This run uses the ASAP7 PDK with modified .lib files. The gates' delay, capacitance and power values were changed, so the results differ from those of the original ASAP7. The other PDK files (.lef, .gds, wire RC) are unchanged.

## config.mk

```make
export PLATFORM = asap7
export DESIGN_NAME = truth_table_scanner
export DESIGN_NICKNAME = d
export VERILOG_FILES = /design/src/rtl/truth_scan_pkg.sv /design/src/rtl/scan_settle_timer.sv /design/src/rtl/truth_table_scanner.sv
export SDC_FILE = /design/constraint.sdc
export NUM_CORES = 1
export LEC_CHECK = 0
export BUFFER_PORTS_ARGS = -buffer_cell BUFx2_ASAP7_75t_R
export CORE_MARGIN = 2.5
export CORE_UTILIZATION = 56
export CORNER = TC
export CTS_BUF_LIST = BUFx4_ASAP7_75t_R BUFx8_ASAP7_75t_R BUFx16f_ASAP7_75t_R
export CTS_CLUSTER_DIAMETER = 8
export DETAILED_ROUTE_END_ITERATION = 7
export PLACE_DENSITY = 0.87
export SLEW_MARGIN = 0
export SYNTH_ARGS = -nofsm -noshare
export SYNTH_HDL_FRONTEND = slang
export SYNTH_SLANG_ARGS = --single-unit
export TC_NLDM_LIB_FILES = /design/modified/asap7sc7p5t_AO_RVT_TT_nldm_211120.lib /design/modified/asap7sc7p5t_INVBUF_RVT_TT_nldm_220122.lib /design/modified/asap7sc7p5t_OA_RVT_TT_nldm_211120.lib /design/modified/asap7sc7p5t_SIMPLE_RVT_TT_nldm_211120.lib /design/modified/asap7sc7p5t_SEQ_RVT_TT_nldm_220123.lib
```

## constraint.sdc

```tcl
# times in ps, capacitances in fF
create_clock -name CLK -period 490 [get_ports CLK]
set_input_delay 98 -clock CLK [delete_from_list [all_inputs] [get_ports CLK]]
set_output_delay 98 -clock CLK [all_outputs]
set_load 2 [all_outputs]
```

## src/rtl/truth_scan_pkg.sv

```systemverilog
// Shared definitions for the truth-table scanner: FSM encoding and widths.
package truth_scan_pkg;

  typedef enum logic [1:0] {
    IDLE   = 2'd0,
    HOLD   = 2'd1,
    FINISH = 2'd2
  } state_t;

  localparam int NUM_VECTORS = 8;
  localparam int INDEX_W     = 3;
  localparam int ERR_W       = 4;
  localparam int SETTLE_W    = 4;

  localparam logic [INDEX_W-1:0] LAST_INDEX = INDEX_W'(NUM_VECTORS - 1);
  localparam logic [ERR_W-1:0]   ERR_MAX    = ERR_W'(NUM_VECTORS);

endpackage

```

## src/rtl/scan_settle_timer.sv

```systemverilog
// Settle countdown: load a hold length, count down to zero, then rest at zero.
module scan_settle_timer
  import truth_scan_pkg::*;
(
  input  logic                clk,
  input  logic                rst_n,
  input  logic                load,
  input  logic [SETTLE_W-1:0] value,
  output logic                zero
);

  logic [SETTLE_W-1:0] count;

  always_ff @(posedge clk or negedge rst_n) begin
    if (!rst_n) begin
      count <= '0;
    end else if (load) begin
      count <= value;
    end else if (count != '0) begin
      count <= count - SETTLE_W'(1);
    end
  end

  assign zero = (count == '0);

endmodule

```

## src/rtl/truth_table_scanner.sv

```systemverilog
// Walks {A,B,C} through all 8 vectors, samples X after each settle window,
// and records the captured truth table plus mismatches against EXPECT.
module truth_table_scanner
  import truth_scan_pkg::*;
#(
  parameter int unsigned SETTLE = 1
) (
  input  logic                   CLK,
  input  logic                   RST_N,
  input  logic                   START,
  input  logic [NUM_VECTORS-1:0] EXPECT,
  input  logic                   X,
  output logic                   A,
  output logic                   B,
  output logic                   C,
  output logic [NUM_VECTORS-1:0] TT,
  output logic                   BUSY,
  output logic                   DONE,
  output logic [ERR_W-1:0]       ERR_COUNT,
  output logic                   MISMATCH
);

  localparam logic [SETTLE_W-1:0] SETTLE_V = SETTLE_W'(SETTLE);

  state_t                   state;
  logic [INDEX_W-1:0]       index;
  logic [INDEX_W-1:0]       vec;
  logic [NUM_VECTORS-1:0]   exp_l;
  logic                     load;
  logic                     zero;

  // START is a request qualified only by IDLE: while BUSY is high it is
  // neither accepted nor remembered, so a held START restarts after FINISH.
  assign load = ((state == IDLE) && START) ||
                ((state == HOLD) && zero && (index != LAST_INDEX));

  scan_settle_timer u_timer (
    .clk   (CLK),
    .rst_n (RST_N),
    .load  (load),
    .value (SETTLE_V),
    .zero  (zero)
  );

  always_ff @(posedge CLK or negedge RST_N) begin
    if (!RST_N) begin
      state     <= IDLE;
      index     <= '0;
      vec       <= '0;
      exp_l     <= '0;
      TT        <= '0;
      ERR_COUNT <= '0;
      MISMATCH  <= 1'b0;
      DONE      <= 1'b0;
      BUSY      <= 1'b0;
    end else begin
      case (state)
        IDLE: begin
          DONE <= 1'b0;
          if (START) begin
            state     <= HOLD;
            BUSY      <= 1'b1;
            index     <= '0;
            vec       <= '0;
            exp_l     <= EXPECT;
            TT        <= '0;
            ERR_COUNT <= '0;
            MISMATCH  <= 1'b0;
          end
        end
        HOLD: begin
          if (zero) begin
            TT[index] <= X;
            if ((X != exp_l[index]) && (ERR_COUNT != ERR_MAX)) begin
              ERR_COUNT <= ERR_COUNT + ERR_W'(1);
              MISMATCH  <= 1'b1;
            end
            // The index stops at the last vector instead of wrapping.
            if (index != LAST_INDEX) begin
              index <= index + INDEX_W'(1);
              vec   <= index + INDEX_W'(1);
            end else begin
              state <= FINISH;
              vec   <= '0;
              DONE  <= 1'b1;
            end
          end
        end
        FINISH: begin
          state <= IDLE;
          DONE  <= 1'b0;
          BUSY  <= 1'b0;
        end
        default: begin
          state <= IDLE;
          DONE  <= 1'b0;
          BUSY  <= 1'b0;
        end
      endcase
    end
  end

  assign {A, B, C} = vec;

endmodule

```

## asap7_excerpts/config.mk

```make
# Excerpt of asap7/config.mk
# The design's config.mk overrides what is set with ?=.
export DONT_USE_CELLS          = *x1p*_ASAP7* *xp*_ASAP7*
export DONT_USE_CELLS          += SDF* ICG*
export MIN_ROUTING_LAYER       ?= M2
export MIN_CLK_ROUTING_LAYER   ?= M4
export MAX_ROUTING_LAYER       ?= M7
```

## asap7_excerpts/tech.lef

```lef
# Excerpt of asap7/lef/asap7_tech_1x_201209.lef
LAYER M2
  TYPE ROUTING ;
  DIRECTION HORIZONTAL ;
  WIDTH 0.018 ;
  PITCH 0.045 0.036 ;
END M2
LAYER M3
  TYPE ROUTING ;
  DIRECTION VERTICAL ;
  PITCH 0.036 ;
  WIDTH 0.018 ;
END M3
LAYER M4
  TYPE ROUTING ;
  DIRECTION HORIZONTAL ;
  PITCH 0.048 ;
  WIDTH 0.024 ;
END M4
LAYER M5
  TYPE ROUTING ;
  DIRECTION VERTICAL ;
  PITCH 0.048 ;
  WIDTH 0.024 ;
END M5
LAYER M6
  TYPE ROUTING ;
  DIRECTION HORIZONTAL ;
  PITCH 0.064 ;
  WIDTH 0.032 ;
END M6
LAYER M7
  TYPE ROUTING ;
  DIRECTION VERTICAL ;
  PITCH 0.064 ;
  WIDTH 0.032 ;
  TYPE ROUTING ;
  DIRECTION VERTICAL ;
END M7
# Excerpt of asap7/lef/asap7sc7p5t_28_R_1x_220121a.lef
SITE asap7sc7p5t
  CLASS CORE ;
  SIZE 0.054 BY 0.270 ;
END asap7sc7p5t
```

## asap7_excerpts/setRC.tcl

```tcl
# Excerpt of asap7/setRC.tcl
# Resistance in kohm and capacitance in fF, per um of wire. Final timing uses extracted values instead.
set_layer_rc -layer M2 -resistance 4.62311E-02 -capacitance 1.84542E-01
set_layer_rc -layer M3 -resistance 3.63251E-02 -capacitance 1.53955E-01
set_layer_rc -layer M4 -resistance 2.03083E-02 -capacitance 1.89434E-01
set_layer_rc -layer M5 -resistance 1.93005E-02 -capacitance 1.71593E-01
set_layer_rc -layer M6 -resistance 1.18619E-02 -capacitance 1.76146E-01
set_layer_rc -layer M7 -resistance 1.25311E-02 -capacitance 1.47030E-01
set_wire_rc -signal -resistance 3.23151E-02 -capacitance 1.73323E-01
set_wire_rc -clock -resistance 5.13971E-02 -capacitance 1.44549E-01
```

## asap7_excerpts/modified/cells.lib

```liberty
/* modified .lib (not the original values) */
/* An excerpt, not the whole library; the values are the modified ones that the flow read. Cells:
   for some kinds of gate, the type with the most total area after synthesis of the first run. Some
   cells of the worst setup path after layout of the first run are included. Some of that path's
   arcs have their delay table, with only the index points near the path's slews and loads. Where
   several tables fit an arc's edges, the slowest sets its delay; tables that set no delay on this
   path are left out. The other tables are samples, cut to their first index points. Units and
   nominal conditions, the same in each file, are given once. Everything else is left out. */
/* /design/modified/asap7sc7p5t_AO_RVT_TT_nldm_211120.lib (modified) */
library (asap7sc7p5t_AO_RVT_TT_nldm_211120) {
  delay_model : table_lookup;
  capacitive_load_unit (1,ff);
  leakage_power_unit : "1pW";
  time_unit : "1ps";
  voltage_unit : "1V";
  input_threshold_pct_fall : 50;
  input_threshold_pct_rise : 50;
  nom_voltage : 0.7;
  output_threshold_pct_fall : 50;
  output_threshold_pct_rise : 50;
  slew_lower_threshold_pct_fall : 10;
  slew_lower_threshold_pct_rise : 10;
  slew_upper_threshold_pct_fall : 90;
  slew_upper_threshold_pct_rise : 90;
  lu_table_template (delay_template_7x7_x1) {
    variable_1 : input_net_transition;
    variable_2 : total_output_net_capacitance;
  }
  power_lut_template (power_template_7x7_x1) {
    variable_1 : input_transition_time;
    variable_2 : total_output_net_capacitance;
  }
  cell (AO21x1_ASAP7_75t_R) {
    area : 0.08748;
    leakage_power () {
      value : 65.5198;
    }
    pin (Y) {
      direction : output;
      function : "(A1 * A2) + (B)";
      internal_power () {
        related_pin : "B";
        when : "(!A1 * !A2)";
        rise_power (power_template_7x7_x1) {
          index_1 ("5, 10, 20");
          index_2 ("0.72, 1.44, 2.88");
          values ( \
            "0.124319, 0.129305, 0.133387", \
            "0.119202, 0.123907, 0.128139", \
            "0.114188, 0.118153, 0.123494" \
          );
        }
      }
    }
    pin (A1) {
      direction : input;
      capacitance : 0.389217;
    }
    pin (A2) {
      direction : input;
      capacitance : 0.399014;
    }
    pin (B) {
      direction : input;
      capacitance : 0.399516;
    }
  }
  cell (AO221x1_ASAP7_75t_R) {
    area : 0.1458;
    pin (Y) {
      direction : output;
      function : "(A1 * A2) + (B1 * B2) + (C)";
      timing () {
        related_pin : "C";
        timing_sense : positive_unate;
        timing_type : combinational;
        when : "(A1 * !A2 * B1 * !B2)";
        cell_fall (delay_template_7x7_x1) {
          index_1 ("5, 10");
          index_2 ("0.72, 1.44");
          values ( \
            "28.1623, 31.602", \
            "29.3514, 32.8063" \
          );
        }
      }
    }
    pin (A1) {
      direction : input;
      capacitance : 0.330337;
    }
    pin (A2) {
      direction : input;
      capacitance : 0.306324;
    }
    pin (B1) {
      direction : input;
      capacitance : 0.362485;
    }
    pin (B2) {
      direction : input;
      capacitance : 0.339468;
    }
    pin (C) {
      direction : input;
      capacitance : 0.337161;
    }
  }
}
/* /design/modified/asap7sc7p5t_INVBUF_RVT_TT_nldm_220122.lib (modified) */
library (asap7sc7p5t_INVBUF_RVT_TT_nldm_211120) {
  lu_table_template (delay_template_7x7_x1) {
    variable_1 : input_net_transition;
    variable_2 : total_output_net_capacitance;
  }
  power_lut_template (power_template_7x7_x1) {
    variable_1 : input_transition_time;
    variable_2 : total_output_net_capacitance;
  }
  cell (BUFx2_ASAP7_75t_R) {
    area : 0.0729;
    leakage_power () {
      value : 55.9347;
    }
    pin (Y) {
      direction : output;
      function : "A";
      timing () {
        related_pin : "A";
        timing_sense : positive_unate;
        timing_type : combinational;
        cell_rise (delay_template_7x7_x1) {
          index_1 ("5, 10, 20");
          index_2 ("1.44, 2.88, 5.76");
          values ( \
            "20.2241, 24.1837, 31.319", \
            "22.3471, 26.2235, 33.4895", \
            "26.2051, 30.1077, 37.2114" \
          );
        }
      }
      internal_power () {
        related_pin : "A";
        rise_power (power_template_7x7_x1) {
          index_1 ("5, 10, 20");
          index_2 ("1.44, 2.88");
          values ( \
            "0.198124, 0.207599", \
            "0.193969, 0.202657", \
            "0.18532, 0.190866" \
          );
        }
      }
    }
    pin (A) {
      direction : input;
      capacitance : 0.390024;
    }
  }
  cell (INVx1_ASAP7_75t_R) {
    area : 0.04374;
    leakage_power () {
      value : 33.2532;
    }
    pin (Y) {
      direction : output;
      function : "!A";
      timing () {
        related_pin : "A";
        timing_sense : negative_unate;
        timing_type : combinational;
        cell_fall (delay_template_7x7_x1) {
          index_1 ("80, 160, 320");
          index_2 ("1.44, 2.88, 5.76");
          values ( \
            "27.9871, 39.172, 55.6281", \
            "36.8619, 52.3513, 75.1994", \
            "47.7887, 69.1304, 100.687" \
          );
        }
      }
    }
    pin (A) {
      direction : input;
      capacitance : 0.440149;
    }
  }
}
/* /design/modified/asap7sc7p5t_OA_RVT_TT_nldm_211120.lib (modified) */
library (asap7sc7p5t_OA_RVT_TT_nldm_211120) {
  lu_table_template (delay_template_7x7_x1) {
    variable_1 : input_net_transition;
    variable_2 : total_output_net_capacitance;
  }
  cell (OA211x2_ASAP7_75t_R) {
    area : 0.11664;
    pin (Y) {
      direction : output;
      function : "(A1 * B * C) + (A2 * B * C)";
      timing () {
        related_pin : "B";
        timing_sense : positive_unate;
        timing_type : combinational;
        when : "(A1 * A2 * C)";
        cell_fall (delay_template_7x7_x1) {
          index_1 ("5, 10, 20");
          index_2 ("1.44, 2.88, 5.76");
          values ( \
            "23.5103, 26.1964, 30.5032", \
            "24.6797, 27.3883, 31.6698", \
            "26.891, 29.5865, 33.897" \
          );
        }
      }
    }
    pin (A1) {
      direction : input;
      capacitance : 0.390474;
    }
    pin (A2) {
      direction : input;
      capacitance : 0.413526;
    }
    pin (B) {
      direction : input;
      capacitance : 0.31505;
    }
    pin (C) {
      direction : input;
      capacitance : 0.323563;
    }
  }
  cell (OAI21x1_ASAP7_75t_R) {
    area : 0.11664;
    leakage_power () {
      value : 56.034;
    }
    pin (Y) {
      direction : output;
      function : "(!A1 * !A2) + (!B)";
    }
    pin (A1) {
      direction : input;
      capacitance : 0.88992;
    }
    pin (A2) {
      direction : input;
      capacitance : 0.761998;
    }
    pin (B) {
      direction : input;
      capacitance : 1.00055;
    }
  }
}
/* /design/modified/asap7sc7p5t_SIMPLE_RVT_TT_nldm_211120.lib (modified) */
library (asap7sc7p5t_SIMPLE_RVT_TT_nldm_211120) {
  lu_table_template (delay_template_7x7_x1) {
    variable_1 : input_net_transition;
    variable_2 : total_output_net_capacitance;
  }
  cell (AND2x2_ASAP7_75t_R) {
    area : 0.08748;
    pin (Y) {
      direction : output;
      function : "(A * B)";
      timing () {
        related_pin : "A";
        timing_sense : positive_unate;
        timing_type : combinational;
        cell_fall (delay_template_7x7_x1) {
          index_1 ("20, 40, 80");
          index_2 ("1.44, 2.88, 5.76");
          values ( \
            "20.0815, 22.5399, 26.7087", \
            "25.3276, 27.8567, 32.0666", \
            "33.1876, 35.9034, 40.3201" \
          );
        }
      }
    }
    pin (A) {
      direction : input;
      capacitance : 0.43016;
    }
    pin (B) {
      direction : input;
      capacitance : 0.468427;
    }
  }
  cell (AND3x1_ASAP7_75t_R) {
    area : 0.08748;
    leakage_power () {
      value : 53.4028;
    }
    pin (Y) {
      direction : output;
      function : "(A * B * C)";
    }
    pin (A) {
      direction : input;
      capacitance : 0.524882;
    }
    pin (B) {
      direction : input;
      capacitance : 0.492183;
    }
    pin (C) {
      direction : input;
      capacitance : 0.491538;
    }
  }
  cell (NAND2x1_ASAP7_75t_R) {
    area : 0.08748;
    leakage_power () {
      value : 34.6695;
    }
    pin (Y) {
      direction : output;
      function : "(!A) + (!B)";
      timing () {
        related_pin : "A";
        timing_sense : negative_unate;
        timing_type : combinational;
        cell_rise (delay_template_7x7_x1) {
          index_1 ("5, 10");
          index_2 ("0.72, 1.44");
          values ( \
            "10.6884, 13.7415", \
            "12.4553, 15.6086" \
          );
        }
      }
    }
    pin (A) {
      direction : input;
      capacitance : 0.693128;
    }
    pin (B) {
      direction : input;
      capacitance : 0.693232;
    }
  }
  cell (NOR2x1_ASAP7_75t_R) {
    area : 0.08748;
    leakage_power () {
      value : 63.1884;
    }
    pin (Y) {
      direction : output;
      function : "(!A * !B)";
      timing () {
        related_pin : "A";
        timing_sense : negative_unate;
        timing_type : combinational;
        cell_rise (delay_template_7x7_x1) {
          index_1 ("5, 10, 20");
          index_2 ("0.72, 1.44");
          values ( \
            "9.97086, 12.985", \
            "11.5862, 14.6242", \
            "14.151, 17.5314" \
          );
        }
      }
    }
    pin (A) {
      direction : input;
      capacitance : 0.720979;
    }
    pin (B) {
      direction : input;
      capacitance : 0.73237;
    }
  }
  cell (OR3x1_ASAP7_75t_R) {
    area : 0.08748;
    leakage_power () {
      value : 55.3204;
    }
    pin (Y) {
      direction : output;
      function : "(A) + (B) + (C)";
    }
    pin (A) {
      direction : input;
      capacitance : 0.520528;
    }
    pin (B) {
      direction : input;
      capacitance : 0.486695;
    }
    pin (C) {
      direction : input;
      capacitance : 0.486946;
    }
  }
  cell (OR5x1_ASAP7_75t_R) {
    area : 0.11664;
    pin (Y) {
      direction : output;
      function : "(A) + (B) + (C) + (D) + (E)";
      timing () {
        related_pin : "D";
        timing_sense : positive_unate;
        timing_type : combinational;
        cell_fall (delay_template_7x7_x1) {
          index_1 ("40, 80");
          index_2 ("0.72, 1.44, 2.88");
          values ( \
            "41.6308, 45.3074, 51.186", \
            "46.0521, 49.8241, 55.839" \
          );
        }
      }
    }
    pin (A) {
      direction : input;
      capacitance : 0.454662;
    }
    pin (B) {
      direction : input;
      capacitance : 0.413307;
    }
    pin (C) {
      direction : input;
      capacitance : 0.411845;
    }
    pin (D) {
      direction : input;
      capacitance : 0.4124;
    }
    pin (E) {
      direction : input;
      capacitance : 0.445231;
    }
  }
  cell (TIEHIx1_ASAP7_75t_R) {
    area : 0.04374;
    leakage_power () {
      value : 0.31566;
    }
    pin (H) {
      direction : output;
      function : "1";
    }
  }
  cell (XNOR2x2_ASAP7_75t_R) {
    area : 0.16038;
    leakage_power () {
      value : 99.3455;
    }
    pin (Y) {
      direction : output;
      function : "(A * B) + (!A * !B)";
      timing () {
        related_pin : "A";
        timing_sense : positive_unate;
        timing_type : combinational;
        when : "B";
        cell_rise (delay_template_7x7_x1) {
          index_1 ("5, 10");
          index_2 ("1.44, 2.88, 5.76");
          values ( \
            "25.0254, 29.2488, 36.5017", \
            "26.3449, 30.5677, 37.8221" \
          );
        }
      }
    }
    pin (A) {
      direction : input;
      capacitance : 0.748944;
    }
    pin (B) {
      direction : input;
      capacitance : 0.724068;
    }
  }
}
/* /design/modified/asap7sc7p5t_SEQ_RVT_TT_nldm_220123.lib (modified) */
library (asap7sc7p5t_SEQ_RVT_TT_nldm_220123) {
  lu_table_template (delay_template_7x7) {
    variable_1 : input_net_transition;
    variable_2 : total_output_net_capacitance;
  }
  power_lut_template (passive_power_template_7x1) {
    variable_1 : input_transition_time;
  }
  cell (DFFASRHQNx1_ASAP7_75t_R) {
    area : 0.37908;
    leakage_power () {
      value : 129.85;
    }
    pin (QN) {
      direction : output;
      function : "IQN";
      timing () {
        related_pin : "CLK";
        timing_sense : non_unate;
        timing_type : rising_edge;
        cell_rise (delay_template_7x7) {
          index_1 ("20, 40");
          index_2 ("5.76, 11.52, 23.04");
          values ( \
            "80.8291, 104.156, 148.169", \
            "86.1841, 109.488, 153.652" \
          );
        }
      }
    }
    pin (CLK) {
      direction : input;
      capacitance : 0.407351;
      internal_power () {
        when : "(!D * !RESETN * !SETN * !QN)";
        rise_power (passive_power_template_7x1) {
          index_1 ("5, 10, 20");
          values ( \
            "0.299056, 0.295801, 0.290335" \
          );
        }
      }
    }
    pin (D) {
      direction : input;
      capacitance : 0.494278;
    }
    pin (RESETN) {
      direction : input;
      capacitance : 0.651015;
    }
    pin (SETN) {
      direction : input;
      capacitance : 0.949916;
    }
    ff (IQN,IQNN) {
      clear : "!SETN";
      clocked_on : "CLK";
      next_state : "!D";
      preset : "!RESETN";
    }
  }
}
```

# results with the modified .lib
# Use of the excerpt's cells after synthesis of the first run
synth_cell_usage:
  columns: ["lib_cell", "count", "total_area_um2"]
  rows:
  - ["DFFASRHQNx1", 35, 13.268]
  - ["AO21x1", 31, 2.712]
  - ["BUFx2", 31, 2.260]
  - ["NOR2x1", 16, 1.400]
  - ["INVx1", 27, 1.181]
  - ["NAND2x1", 12, 1.050]
  - ["AND3x1", 11, 0.962]
  - ["AND2x2", 10, 0.875]
  - ["OAI21x1", 7, 0.816]
  - ["AO221x1", 4, 0.583]
  - ["OA211x2", 5, 0.583]
  - ["OR3x1", 6, 0.525]
  - ["XNOR2x2", 1, 0.160]
  - ["OR5x1", 1, 0.117]
  - ["TIEHIx1", 1, 0.044]
  - ["other types (14)", 30, 3.587]
  - ["total", 228, 30.122]

# Worst setup path after layout of the first run, arc by arc
# Loads are pin plus wire capacitance. Wire resistance can move a delay away from a plain table lookup.
layout_path_start:
  kind: "flip-flop to flip-flop"
  launch_clock_arrival_ps: 64.5
layout_path_arcs:
  columns: ["lib_cell", "pins", "edges", "wire_delay_in_ps", "in_slew_ps", "fanout", "load_fF", "cell_delay_ps", "out_arrival_ps"]
  rows:
  - ["DFFASRHQNx1", "CLK->QN", "rise->rise", 0.0, 26.8, 14, 9.36, 96.4, 160.9]
  - ["INVx1", "A->Y", "rise->fall", 1.7, 94.0, 4, 2.28, 36.4, 199.1]
  - ["AND2x2", "A->Y", "fall->fall", 0.2, 43.1, 1, 0.41, 24.1, 223.3]
  - ["AO221x1", "A2->Y", "fall->fall", 0.0, 6.2, 7, 5.90, 47.4, 270.8]
  - ["OR5x1", "D->Y", "fall->fall", 1.2, 46.6, 1, 0.51, 41.3, 313.3]
  - ["OA211x2", "B->Y", "fall->fall", 0.0, 11.9, 1, 0.41, 23.1, 336.5]
  - ["AO221x1", "C->Y", "fall->fall", 0.0, 8.0, 1, 0.64, 28.5, 365.0]
layout_capture:
  arrival_ps: 365.0
  required_ps: 550.2
  setup_slack_ps: 185.2

# results with the modified .lib
==> impl_results.md, run 1 <==
* Crit Path Max Fanout at 14
* FF-to-FF path depth at 6
* Final routed DRC violation total at 0
* Flop pwr share at between 30% and 40%
* Synth top area share at 44.0%
* CTS Hold Bufs at 0
* Reg2Reg Setup Slack at 185 ps
* Number of global-route vias before repair at 1856
* CP endpoint: ERR_COUNT[2]$_DFFE_PN0P_
* Top-count cell post-synth: DFFASRHQNx1
* Fin crit share at 62.2%
* DR WL/cell at 1.77 um
* Hold crit path type: reg2reg
* Worst R2R Start: index[2]$_DFFE_PN0P_
* CP Capture Type: flip-flop
* Final nets at 275
* WHS Path Cells at 1
* Ys flop type: DFFASRHQNx1
* CTS Buffer Depth at 2
* Site Rows at 26
* Cts bufs inserted at 5
* Yosys top cell by area: DFFASRHQNx1
* Total power at roughly 0.47 mW
* Largest net degree at the start of global routing at 36
* Worst skew pair latency at 65 ps
* Core Footprint at around 50 sq um
* First-pass GRT wire length at approximately 900 um
* Ports at 30
* PD cells at 14300 nW/um^2
* Post-DRT Antenna Nets at 0
* Die Y at between 10 and 15 um
* Final slew viol count at 0
* Status: finished clean
* Unique masters post-synth at 29
* Asr flop ratio synth at between 90% and 100%
* Routability cong. at ~0.54
* Req. time, crit path at 550 ps
* Iteration-0 DRC Markers at 100
* Pre-antenna DRT Iters at 4
* Fin. Hold Viols at 0
* Least-Margin Pin Slew at about 160 ps
* Port Buf Inserts at 29
* Lkg Pwr at 10.3 nW
* Die W at roughly 12 um
* Worst reg2reg endpoint: ERR_COUNT[2]$_DFFE_PN0P_
* Total internal power at between 0.3 and 0.4 mW
* Area grow syn2layout at 10.4%
* Final Util at roughly 65%
* Clock Power Share at between 10% and 20%
* Gr usage total at under 10%
* Final hold slack at approximately 51 ps
* Crit path DAT at roughly 370 ps
* Top cells by area, synth: DFFASRHQNx1 (44%), AO21x1 (9.0%), BUFx2 (7.5%)
* Vias at 2014
* Relative slew slack at between 50% and 60%
* Clk sinks at 35
* CP Class: reg2reg
* YS warnings at 1
* Synthesized flop and latch total at 35
* Post-Synthesis Cells at approximately 230
* Critical Path Start: index[2]$_DFFE_PN0P_
* Grt total ovfl at 0
* Syn Area/Cell at 0.132 sq um
* Routed wire length at 560 um
* Final setup vio count at 0
* Antenna cells at 0
* Sequential fraction of the synthesis area at between 40 and 50%
* Share of layout cells above drive strength 1 at between 20% and 30%
* Max VDD drop at about 0.0029 V
* Clock Skew at 3.91 ps
* DP Wirelength at around 430 um
* Setup bufs post-CTS at 0
* Startpoint types: flip-flop
* Sw Ratio at between 30% and 40%
* CTS H-Tree Depth at 2
* Net Sw Power at about 0.17 mW
* RSZ-0062 raised after global routing: no
* Commonest cells in the netlist: DFFASRHQNx1 (35), AO21x1 (31), BUFx2 (31), INVx1 (27), NOR2x1 (16)
* CTS root buf: BUFx4
* Post-Synthesis Cell Area at 30.1 sq um
* Max-Cap Viols at 0
* Minimum clock period at 305 ps
* Die area at 152 sq um
* Fmax at between 3000 and 4000 MHz
* Reg clk slew, reported paths at about 27 ps
* Comb pwr share at between 50% and 60%
* Starting density of the core at 58.9%
* Via density at 6.37
* TritonCTS clock tree: done
* Final setup TNS at 0 ps
* CTS resizes at 0
==> cells by family after synthesis <==
group / after synthesis / share of synthesized area, %
AOI/OAI and AO/OA: 61 / 21.5
xor gates and xnor gates: 1 / 0.532
buffers and inverters: 64 / 13.8
DFF: 35 / 44.0
other: 1 / 0.145
and+or+nand+nor: 66 / 19.9
==> worst max-delay path, stage by stage (launching register included) <==
cell	delay (ps)
DFFASRHQNx1	96
INVx1	36
AND2x2	24
AO221x1	47
OR5x1	41
OA211x2	23
AO221x1	28
==> cell type report <==
cell class	count	area (sq um)
fillers	285	17.9
multi-input cells	128	12.6
tie cells	35	1.53
repair buffers	30	2.26
clock inverters	3	0.277
clock buffers	5	0.510
flip-flops and latches	35	13.3
well taps	52	1.52
inverters	28	1.24
==> placed cells by master (no fill, tap or decap), types with 5 or more instances in the layout <==
cell type / count
BUFx4: 5
TIEHIx1: 35
NOR2x1: 16
BUFx2: 29
NAND2x1: 12
AO21x1: 31
INVx1: 27
AND3x1: 11
AOI21x1: 5
DFFASRHQNx1: 35
OAI21x1: 7
AND2x2: 10
OR3x1: 6
OA211x2: 5
==> flip-flops by register name, indices dropped and copies added (netlist names), 2 cells and up <==
| signal | cells |
|---|---|
| u_timer.count | 4 |
| ERR_COUNT | 4 |
| exp_l | 8 |
| index | 3 |
| state | 2 |
| TT | 8 |
| vec | 3 |
==> power groups by stage <==
stage	clock, mW	combinational [mW]	sequential (mW)
4_1_cts	0.0536	0.249	0.173
2_1_floorplan	0	0.273	0.160
3_3_place_gp	0	0.243	0.176
3_5_place_dp	0	0.248	0.176
6_report	0.0535	0.248	0.173
5_1_grt	0.0568	0.260	0.176
==> per-stage QoR <==
stage | instances | worst slack (ps) | area [sq um]
floorplan | 262 | 191 | 31.6
global placement | 308 | 164 | 32.5
detailed placement | 308 | 157 | 32.5
CTS | 316 | 188 | 33.2
global route | 316 | 176 | 33.2
finish | 316 | 185 | 33.2
==> worst min-delay path by stage <==
stage | startpoint | end | slack, ps
global placement | DONE$_DFFE_PN0P_ | DONE$_DFFE_PN0P_ | 52
finish | DONE$_DFFE_PN0P_ | DONE$_DFFE_PN0P_ | 51
floorplan | DONE$_DFFE_PN0P_ | DONE$_DFFE_PN0P_ | 51
CTS | DONE$_DFFE_PN0P_ | DONE$_DFFE_PN0P_ | 52
global route | EXPECT[1] | exp_l[1]$_DFFE_PN0P_ | 50
detailed placement | DONE$_DFFE_PN0P_ | DONE$_DFFE_PN0P_ | 52
==> metal layers <==
metal	routed length (um)	up-vias	part of all wire (%)	global-route usage, %
M1	-	774	-	-
M2	190	1094	34	9.59
M3	285	124	51	9.28
M4	69	20	12	2.24
M5	14	2	2.5	1.10
M6	0	0	0	0
M7	0	-	0	0
No activity file was read; power rests on OpenSTA's default activity.
==> run 2: changes to the inputs <==
ABC_AREA = 1   (was unset)
CORE_UTILIZATION = 52   (was 56)
PLACE_DENSITY = 0.85   (was 0.87)
clock period = 270 ps   (was 490 ps; I/O delays follow)
# results with the modified .lib
==> run 2 against run 1 <==
Against the previous run: sequential power grew 78%; clock-buffer cell count increased by 1; first-iteration DRC count fell by 39%.
==> impl_results.md, run 2 <==
* Post-Synthesis Cells at 213 (-6.6%)
* Fin. Hold Viols at 0 (unchanged)
* Fmax at between 4000 and 5000 MHz
* FF-to-FF path depth at 8 (+2)
* Lkg Pwr at 10.6 nW (+2.7%)
* CTS Buffer Depth at 2 (unchanged)
* Asr flop ratio synth at 100% (unchanged)
* Commonest cells in the netlist: DFFASRHQNx1 (35), INVx1 (29), AO21x1 (19), OAI21x1 (16), NAND2x1 (14)
* Wire length on M3 at 246 um (-14%)
* Post-Synthesis Cell Area at 29.4 sq um (-2.3%)
* Starting density of the core at 54.2% (-4.7 points)
* Core Footprint at 54.3 sq um (+6.2%)
* TritonCTS clock tree: done
* PD cells at 25000 nW/um^2 (+75%)
* Req. time, crit path at 216 ps (-334 ps)
* Top-count cell post-synth: DFFASRHQNx1
* WHS Path Cells at 2 (+1)
* Final setup TNS at 0 ps (unchanged)
* Sequential fraction of the synthesis area at 45.1% (+1.0 points)
* Routed wire length at 513 um (-8.4%)
* Largest net degree at the start of global routing at 36 (unchanged)
* Max VDD drop at 0.00479 V (+67%)
* Max-Cap Viols at 0 (unchanged)
* Post-DRT Antenna Nets at 0 (unchanged)
* Most frequent cells in the layout: DFFASRHQNx1 (35), TIEHIx1 (35), INVx1 (29), BUFx2 (29), AO21x1 (19)
* RSZ-0062 raised after global routing: no
* Vias at 1774 (-12%)
* Final slew viol count at 0 (unchanged)
* Final nets at 271 (-1.5%)
* CTS Hold Bufs at 0 (unchanged)
* Synth top area share at 45.1% (+1.0 points)
* YS warnings at 1 (unchanged)
* Iteration-0 DRC Markers at 61 (-39%)
* Worst R2R Start: index[0]$_DFFE_PN0P_
* Worst-path cell chain: INVx1, BUFx2
* Cts bufs inserted at 5 (unchanged)
* Ys flop type: DFFASRHQNx1
* Routability cong. at 0.513 (-5.3%)
* Synthesized flop and latch total at 35 (unchanged)
* Worst skew pair latency at 63 ps (-2 ps)
* Setup bufs post-CTS at 0 (unchanged)
* Area grow syn2layout at 12.0%
* Die area at 157 sq um (+3.1%)
* Ports at 30 (unchanged)
* Non-Filler Instances at 314 (-0.63%)
* Die W at 12.5 um (+1.5%)
* CP Capture Type: output port
* Place WS at 33.0 ps (-124 ps)
* Grt total ovfl at 0 (unchanged)
* Pre-antenna DRT Iters at 2 (-2)
* Yosys top cell by area: DFFASRHQNx1
* Fillers at 291 (+2.1%)
* Unique masters post-synth at 33 (+14%)
* Syn Area/Cell at 0.138 sq um (+4.6%)
* DR WL/cell at 1.63 um (-7.8%)
* CTS H-Tree Depth at 2 (unchanged)
* Reg2Reg Setup Slack at 32 ps (-153 ps)
* Max stage delay cell, worst path: DFFASRHQNx1
* Hold Path Origin: EXPECT[4]
* Least-Margin Pin Slew at 159 ps (-0.358 ps)
* M2 wire length at 186 um (-2.1%)
* CP delay by family, top: flip-flops
* Crit Path Max Fanout at 4 (-10)
* Reg clk slew, reported paths at 23 ps (-4 ps)
* Worst reg2reg endpoint: DONE$_DFFE_PN0P_
* Number of global-route vias before repair at 1717 (-7.5%)
* Via density at 5.65 (-11%)
* Max incr delay on CP at 70 ps (-27 ps)
* Hold crit path type: in2reg
* Share of layout cells above drive strength 1 at 30.0% (+7.3 points)
* First-pass GRT wire length at 833 um (-7.9%)
* CP Class: reg2out
* Worst setup margin at 22.2 ps (-163 ps)
* M4 Wirelength at 53 um (-23%)
* Largest regs: TT (8), exp_l (8)
* Buf/Inv on CP at 2 (+1)
* Status: finished clean
* CTS root buf: BUFx4
* Final hold slack at 6.21 ps (-45.2 ps)
* Top cells by area, synth: DFFASRHQNx1 (45%), OAI21x1 (6.3%), AO21x1 (5.6%)
* Placed insts at 306 (-0.65%)
* Site Rows at 27 (+3.8%)
* Fin crit share at between 90 and 100%
* Port Buf Inserts at 29 (unchanged)
* Final setup vio count at 0 (unchanged)
* Startpoint types: flip-flop
* Die Y at 12.5 um (+1.5%)
* Clock Skew at 3.20 ps (-0.711 ps)
* Hold EP: exp_l[4]$_DFFE_PN0P_
* Crit path DAT at 194 ps (-171 ps)
* Minimum clock period at approximately 250 ps
* Antenna cells at 0 (unchanged)
* DP Wirelength at 411 um (-3.4%)
* Relative slew slack at 50.4% (+0.11 points)
* Final routed DRC violation total at 0 (unchanged)
* CTS resizes at 0 (unchanged)
* Clk sinks at 35 (unchanged)
* Gr usage total at 4.19% (-0.39 points)
-- run 2: cell types whose count changed in the layout (fill, tap and decap cells not counted), sizes merged, moves of 4 or more --
| cell | before | now |
|---|---|---|
| OAI21 | 7 | 16 |
| INV | 31 | 37 |
| AND4 | 5 | 1 |
| AO32 | 4 | 0 |
| NOR2 | 16 | 12 |
| AO221 | 4 | 0 |
| OA21 | 1 | 12 |
| OR3 | 6 | 1 |
| AO21 | 31 | 20 |
| NAND2 | 12 | 16 |
-- run 2: where the power goes --
part | internal, mW | leakage [nW] | total [mW] | switching, mW
clock network | 0.0477 | 0.360 | 0.0923 | 0.0446
logic | 0.227 | 7.58 | 0.424 | 0.198
registers | 0.265 | 2.68 | 0.308 | 0.0431
-- run 2: kinds of logic (layout without fill, tap and decap cells) --
| kind of cell | Yosys count | in the layout | share of synthesized area [%] |
|---|---|---|---|
| XOR/XNOR | 1 | 1 | 0.545 |
| AND/OR/NAND/NOR | 55 | 55 | 17.8 |
| flip-flops | 35 | 35 | 45.1 |
| other | 1 | 35 | 0.149 |
| AO/OA/AOI/OAI | 59 | 59 | 21.1 |
| buffers and inverters | 62 | 75 | 15.4 |
-- run 2: worst reg2reg max path, stage by stage, from the launching register on --
cell	delay, ps
DFFASRHQNx1	82
BUFx6f	35
NOR2x2	15
NAND2x1	19
NAND2x1	14
INVx2	13
NOR2x1	15
INVx1	11
AO21x1	18
-- run 2: through the flow --
| stage | power, mW | utilization [%] | area (sq um) |
|---|---|---|---|
| detailed placement | 0.741 | 59.3 | 32.2 |
| global route | 0.861 | 60.7 | 33.0 |
| finish | 0.824 | 60.7 | 33.0 |
| global placement | 0.733 | 59.3 | 32.2 |
| CTS | 0.830 | 60.7 | 33.0 |
| floorplan | 0.772 | - | 30.9 |
-- run 2: how the worst max path moves through the flow --
stage                                 to  slack [ps]  cells past startpoint                startpoint
detailed placement  MISMATCH$_DFFE_PN0P_          33                      8      index[1]$_DFFE_PN0P_
finish                      ERR_COUNT[0]          22                      2  ERR_COUNT[0]$_DFFE_PN0P_
CTS                         ERR_COUNT[0]          22                      2  ERR_COUNT[0]$_DFFE_PN0P_
global placement    MISMATCH$_DFFE_PN0P_          40                      8      index[1]$_DFFE_PN0P_
global route                ERR_COUNT[0]          14                      2  ERR_COUNT[0]$_DFFE_PN0P_
floorplan           MISMATCH$_DFFE_PN0P_          51                      9      index[0]$_DFFE_PN0P_
-- run 2: layout make-up --
| cell class | instances | area, sq um | share of cell area (%) |
|---|---|---|---|
| Clock buffer | 6 | 0.612 | 1.86 |
| Clock inverter | 2 | 0.117 | 0.354 |
| Timing Repair Buffer | 32 | 2.55 | 7.74 |
| Tap cell | 54 | 1.57 | 4.78 |
| Tie cell | 35 | 1.53 | 4.64 |
| Sequential cell | 35 | 13.3 | 40.2 |
| Inverter | 35 | 1.72 | 5.22 |
| Multi-Input combinational cell | 115 | 11.6 | 35.2 |
-- run 2: routing by layer --
layer | vias to the layer above | part of all wire [%] | global-route usage, %
M6 | 0 | 0 | 0
M7 | - | 0 | 0
M3 | 84 | 48 | 7.96
M1 | 715 | - | -
M4 | 19 | 10 | 1.94
M5 | 0 | 4.9 | 2.04
M2 | 956 | 36 | 8.61
==> run 3: changes to the inputs <==
--- a/config.mk
+++ b/config.mk
@@ -7,12 +7,13 @@
 export LEC_CHECK = 0
 export ABC_AREA = 1
+export ABC_CLOCK_PERIOD_IN_PS = 322
 export BUFFER_PORTS_ARGS = -buffer_cell BUFx2_ASAP7_75t_R
 export CORE_MARGIN = 2.5
-export CORE_UTILIZATION = 52
+export CORE_UTILIZATION = 56
 export CORNER = TC
 export CTS_BUF_LIST = BUFx4_ASAP7_75t_R BUFx8_ASAP7_75t_R BUFx16f_ASAP7_75t_R
 export CTS_CLUSTER_DIAMETER = 8
 export DETAILED_ROUTE_END_ITERATION = 7
-export PLACE_DENSITY = 0.85
+export PLACE_DENSITY = 0.87
 export SLEW_MARGIN = 0
 export SYNTH_ARGS = -nofsm -noshare
==> constraint.sdc (replaced) <==
# times in ps, capacitances in fF
create_clock -name CLK -period 322 [get_ports CLK]
set_input_delay 16.1 -clock CLK [delete_from_list [all_inputs] [get_ports CLK]]
set_output_delay 16.1 -clock CLK [all_outputs]
set_load 2 [all_outputs]
# results with the modified .lib
==> run 3 against run 2 <==
Against the previous run: global-route usage is 0.30 points higher; core utilization is 6.0 points higher; clock-buffer cell count is 1 lower; die area is 4.3% lower; register-to-register slack better by 35 ps; non-clock buffer count is 13 higher; critical path type is now reg2reg; largest cell class unchanged.
==> impl_results.md, run 3 (same netlist as run 2, synthesis figures left out) <==
* Status: finished clean
* Least-Margin Pin Slew at 158 ps (-1.24 ps)
* Iteration-0 DRC Markers at 39 (-36%)
* Lkg Pwr at 10.7 nW (+0.58%)
* Final slew viol count at 0 (unchanged)
* Final nets at 284 (+4.8%)
* Relative slew slack at 50.7% (+0.39 points)
* M2 wire length at 169 um (-9.1%)
* DR WL/cell at 1.64 um (+0.38%)
* Worst setup margin at 66.8 ps (+44.6 ps)
* Wire length on M3 at 275 um (+12%)
* Routability cong. at 0.505 (-1.6%)
* Most common cell on crit path: OAI21x1
* Commonest non-fill, non-tap cell in the layout: BUFx2
* Grt total ovfl at 0 (unchanged)
* Max VDD drop at 0.00419 V (-12%)
* Starting density of the core at 58.4% (+4.2 points)
* PD cells at 20400 nW/um^2 (-18%)
* M4 Wirelength at 68 um (+28%)
* Req. time, crit path at 369 ps (+153 ps)
* Hold crit path type: in2async
* Via density at 5.86 (+3.8%)
* Largest regs: TT (8), exp_l (8)
* CTS H-Tree Depth at 2 (unchanged)
* RSZ-0062 raised after global routing: no
* Antenna cells at 0 (unchanged)
* Clk sinks at 35 (unchanged)
* Routed wire length at 533 um (+3.9%)
* CP Capture Type: flip-flop
* Area grow syn2layout at 14.3%
* Crit Path Max Fanout at 13 (+9)
* Core Footprint at 50.4 sq um (-7.2%)
* Worst skew pair latency at 64 ps (about the same)
* Max incr delay on CP at 95 ps (+25 ps)
* Worst-path cell chain: INVx1, NAND2x1, OAI22x1, OAI21x1, AND3x1, OAI21x1, INVx1, OAI21x1, AOI21x1
* CTS root buf: BUFx4
* Fin. Hold Viols at 0 (unchanged)
* Cts bufs inserted at 5 (unchanged)
* Post-DRT Antenna Nets at 0 (unchanged)
* Startpoint types: flip-flop
* Die area at 150 sq um (-4.3%)
* CP Class: reg2reg
* Number of global-route vias before repair at 1834 (+6.8%)
* Flip-flop and latch area at 13.3 sq um (unchanged)
* Final routed DRC violation total at 0 (unchanged)
* Crit path DAT at 302 ps (+109 ps)
* Fmax at ~4000 MHz
* Pre-antenna DRT Iters at 2 (unchanged)
* Place WS at 66.0 ps (+33.0 ps)
* Die Y at 12.2 um (-2.2%)
* Minimum clock period at approximately 260 ps
* Site Rows at 26 (-3.7%)
* Most frequent cells in the layout: BUFx2 (45), DFFASRHQNx1 (35), TIEHIx1 (35)
* Max stage delay cell, worst path: DFFASRHQNx1
* CP delay by family, top: flip-flops
* DP Wirelength at 397 um (-3.3%)
* Die W at 12.2 um (-2.2%)
* First-pass GRT wire length at 871 um (+4.6%)
* TritonCTS clock tree: done
* CTS Buffer Depth at 2 (unchanged)
* Reg clk slew, reported paths at 25 ps (+2 ps)
* Final setup vio count at 0 (unchanged)
* Final hold slack at 0.546 ps (-5.66 ps)
* Final setup TNS at 0 ps (unchanged)
* Vias at 1906 (+7.4%)
* Ports at 30 (unchanged)
* Port Buf Inserts at 29 (unchanged)
* Fin crit share at between 70% and 80%
* Area of the multi-input gates at 11.6 sq um (unchanged)
* Clock Skew at 3.40 ps (+0.204 ps)
* Gr usage total at 4.49% (+0.30 points)
* Fillers at 268 (-7.9%)
* Buf/Inv on CP at 2 (unchanged)
* Max-Cap Viols at 0 (unchanged)
* CTS resizes at 0 (unchanged)
* Largest net degree at the start of global routing at 36 (unchanged)
* Share of layout cells above drive strength 1 at 33.3% (+3.3 points)
-- run 3: cell types whose count changed in the layout (fill, tap and decap cells not counted) --
cell / delta
INVx3: +1
INVx4: +1
BUFx6f: -3
BUFx2: +16
INVx2: -1
BUFx4: -1
-- run 3: report_power, final --
part | internal, mW | switching [mW] | total (mW)
Sequential | 0.222 | 0.0379 | 0.260
Clock | 0.0364 | 0.0402 | 0.0766
Combinational | 0.186 | 0.165 | 0.351
Total | 0.444 | 0.243 | 0.687
-- run 3: timing repair --
item	in CTS	in global routing
setup buffers	0	0
hold buffers	16	0
hold endpoints to repair	51	0
-- run 3: cell type report --
| type | count | area share [%] |
|---|---|---|
| sequential | 35 | 39.4 |
| multi-input combinational | 115 | 34.5 |
| timing repair buffer | 45 | 9.75 |
| inverter | 35 | 5.11 |
| tie | 35 | 4.55 |
| tap | 52 | 4.51 |
| clock buffer | 5 | 1.52 |
| clock inverter | 3 | 0.650 |
-- run 3: metal layers --
layer  vias to the layer above  GRT usage [%]  part of all wire [%]
M4                          20           2.47                    13
M6                           0              0                     0
M7                           -              0                     0
M2                        1028           8.53                    32
M3                         117           9.40                    52
M5                           0           1.39                   3.6
M1                         741              -                     -
-- run 3: path summary, 6_finish.rpt --
path / start / end / slack, ps / cells past startpoint
min: RST_N / exp_l[0]$_DFFE_PN0P_ / 0.5 / 2
max in group asynchronous: RST_N / u_timer.count[2]$_DFFE_PN0P_ / 291 / 2
max: index[0]$_DFFE_PN0P_ / MISMATCH$_DFFE_PN0P_ / 67 / 9
min in group CLK: EXPECT[6] / exp_l[6]$_DFFE_PN0P_ / 4 / 4
min reg2reg: MISMATCH$_DFFE_PN0P_ / MISMATCH$_DFFE_PN0P_ / 53 / 1
max reg2reg: index[0]$_DFFE_PN0P_ / MISMATCH$_DFFE_PN0P_ / 67 / 9
-- run 3: worst reg2reg max path, delay by kind of cell, from the launching register on --
kind            cells  stage delay, ps
compound gates      5              57
buf+inv             2              47
flops               1              95
simple gates        2              40
-- run 3: stage by stage --
| stage | instance area, sq um | cells | power, mW | utilization [%] |
|---|---|---|---|---|
| after floorplan | 30.9 | 247 | 0.647 | - |
| after global placement | 31.7 | 301 | 0.606 | 63.0 |
| after detailed placement | 31.7 | 301 | 0.613 | 63.0 |
| after CTS | 33.6 | 325 | 0.689 | 66.7 |
| after global routing | 33.6 | 325 | 0.717 | 66.7 |
| final | 33.6 | 325 | 0.687 | 66.7 |
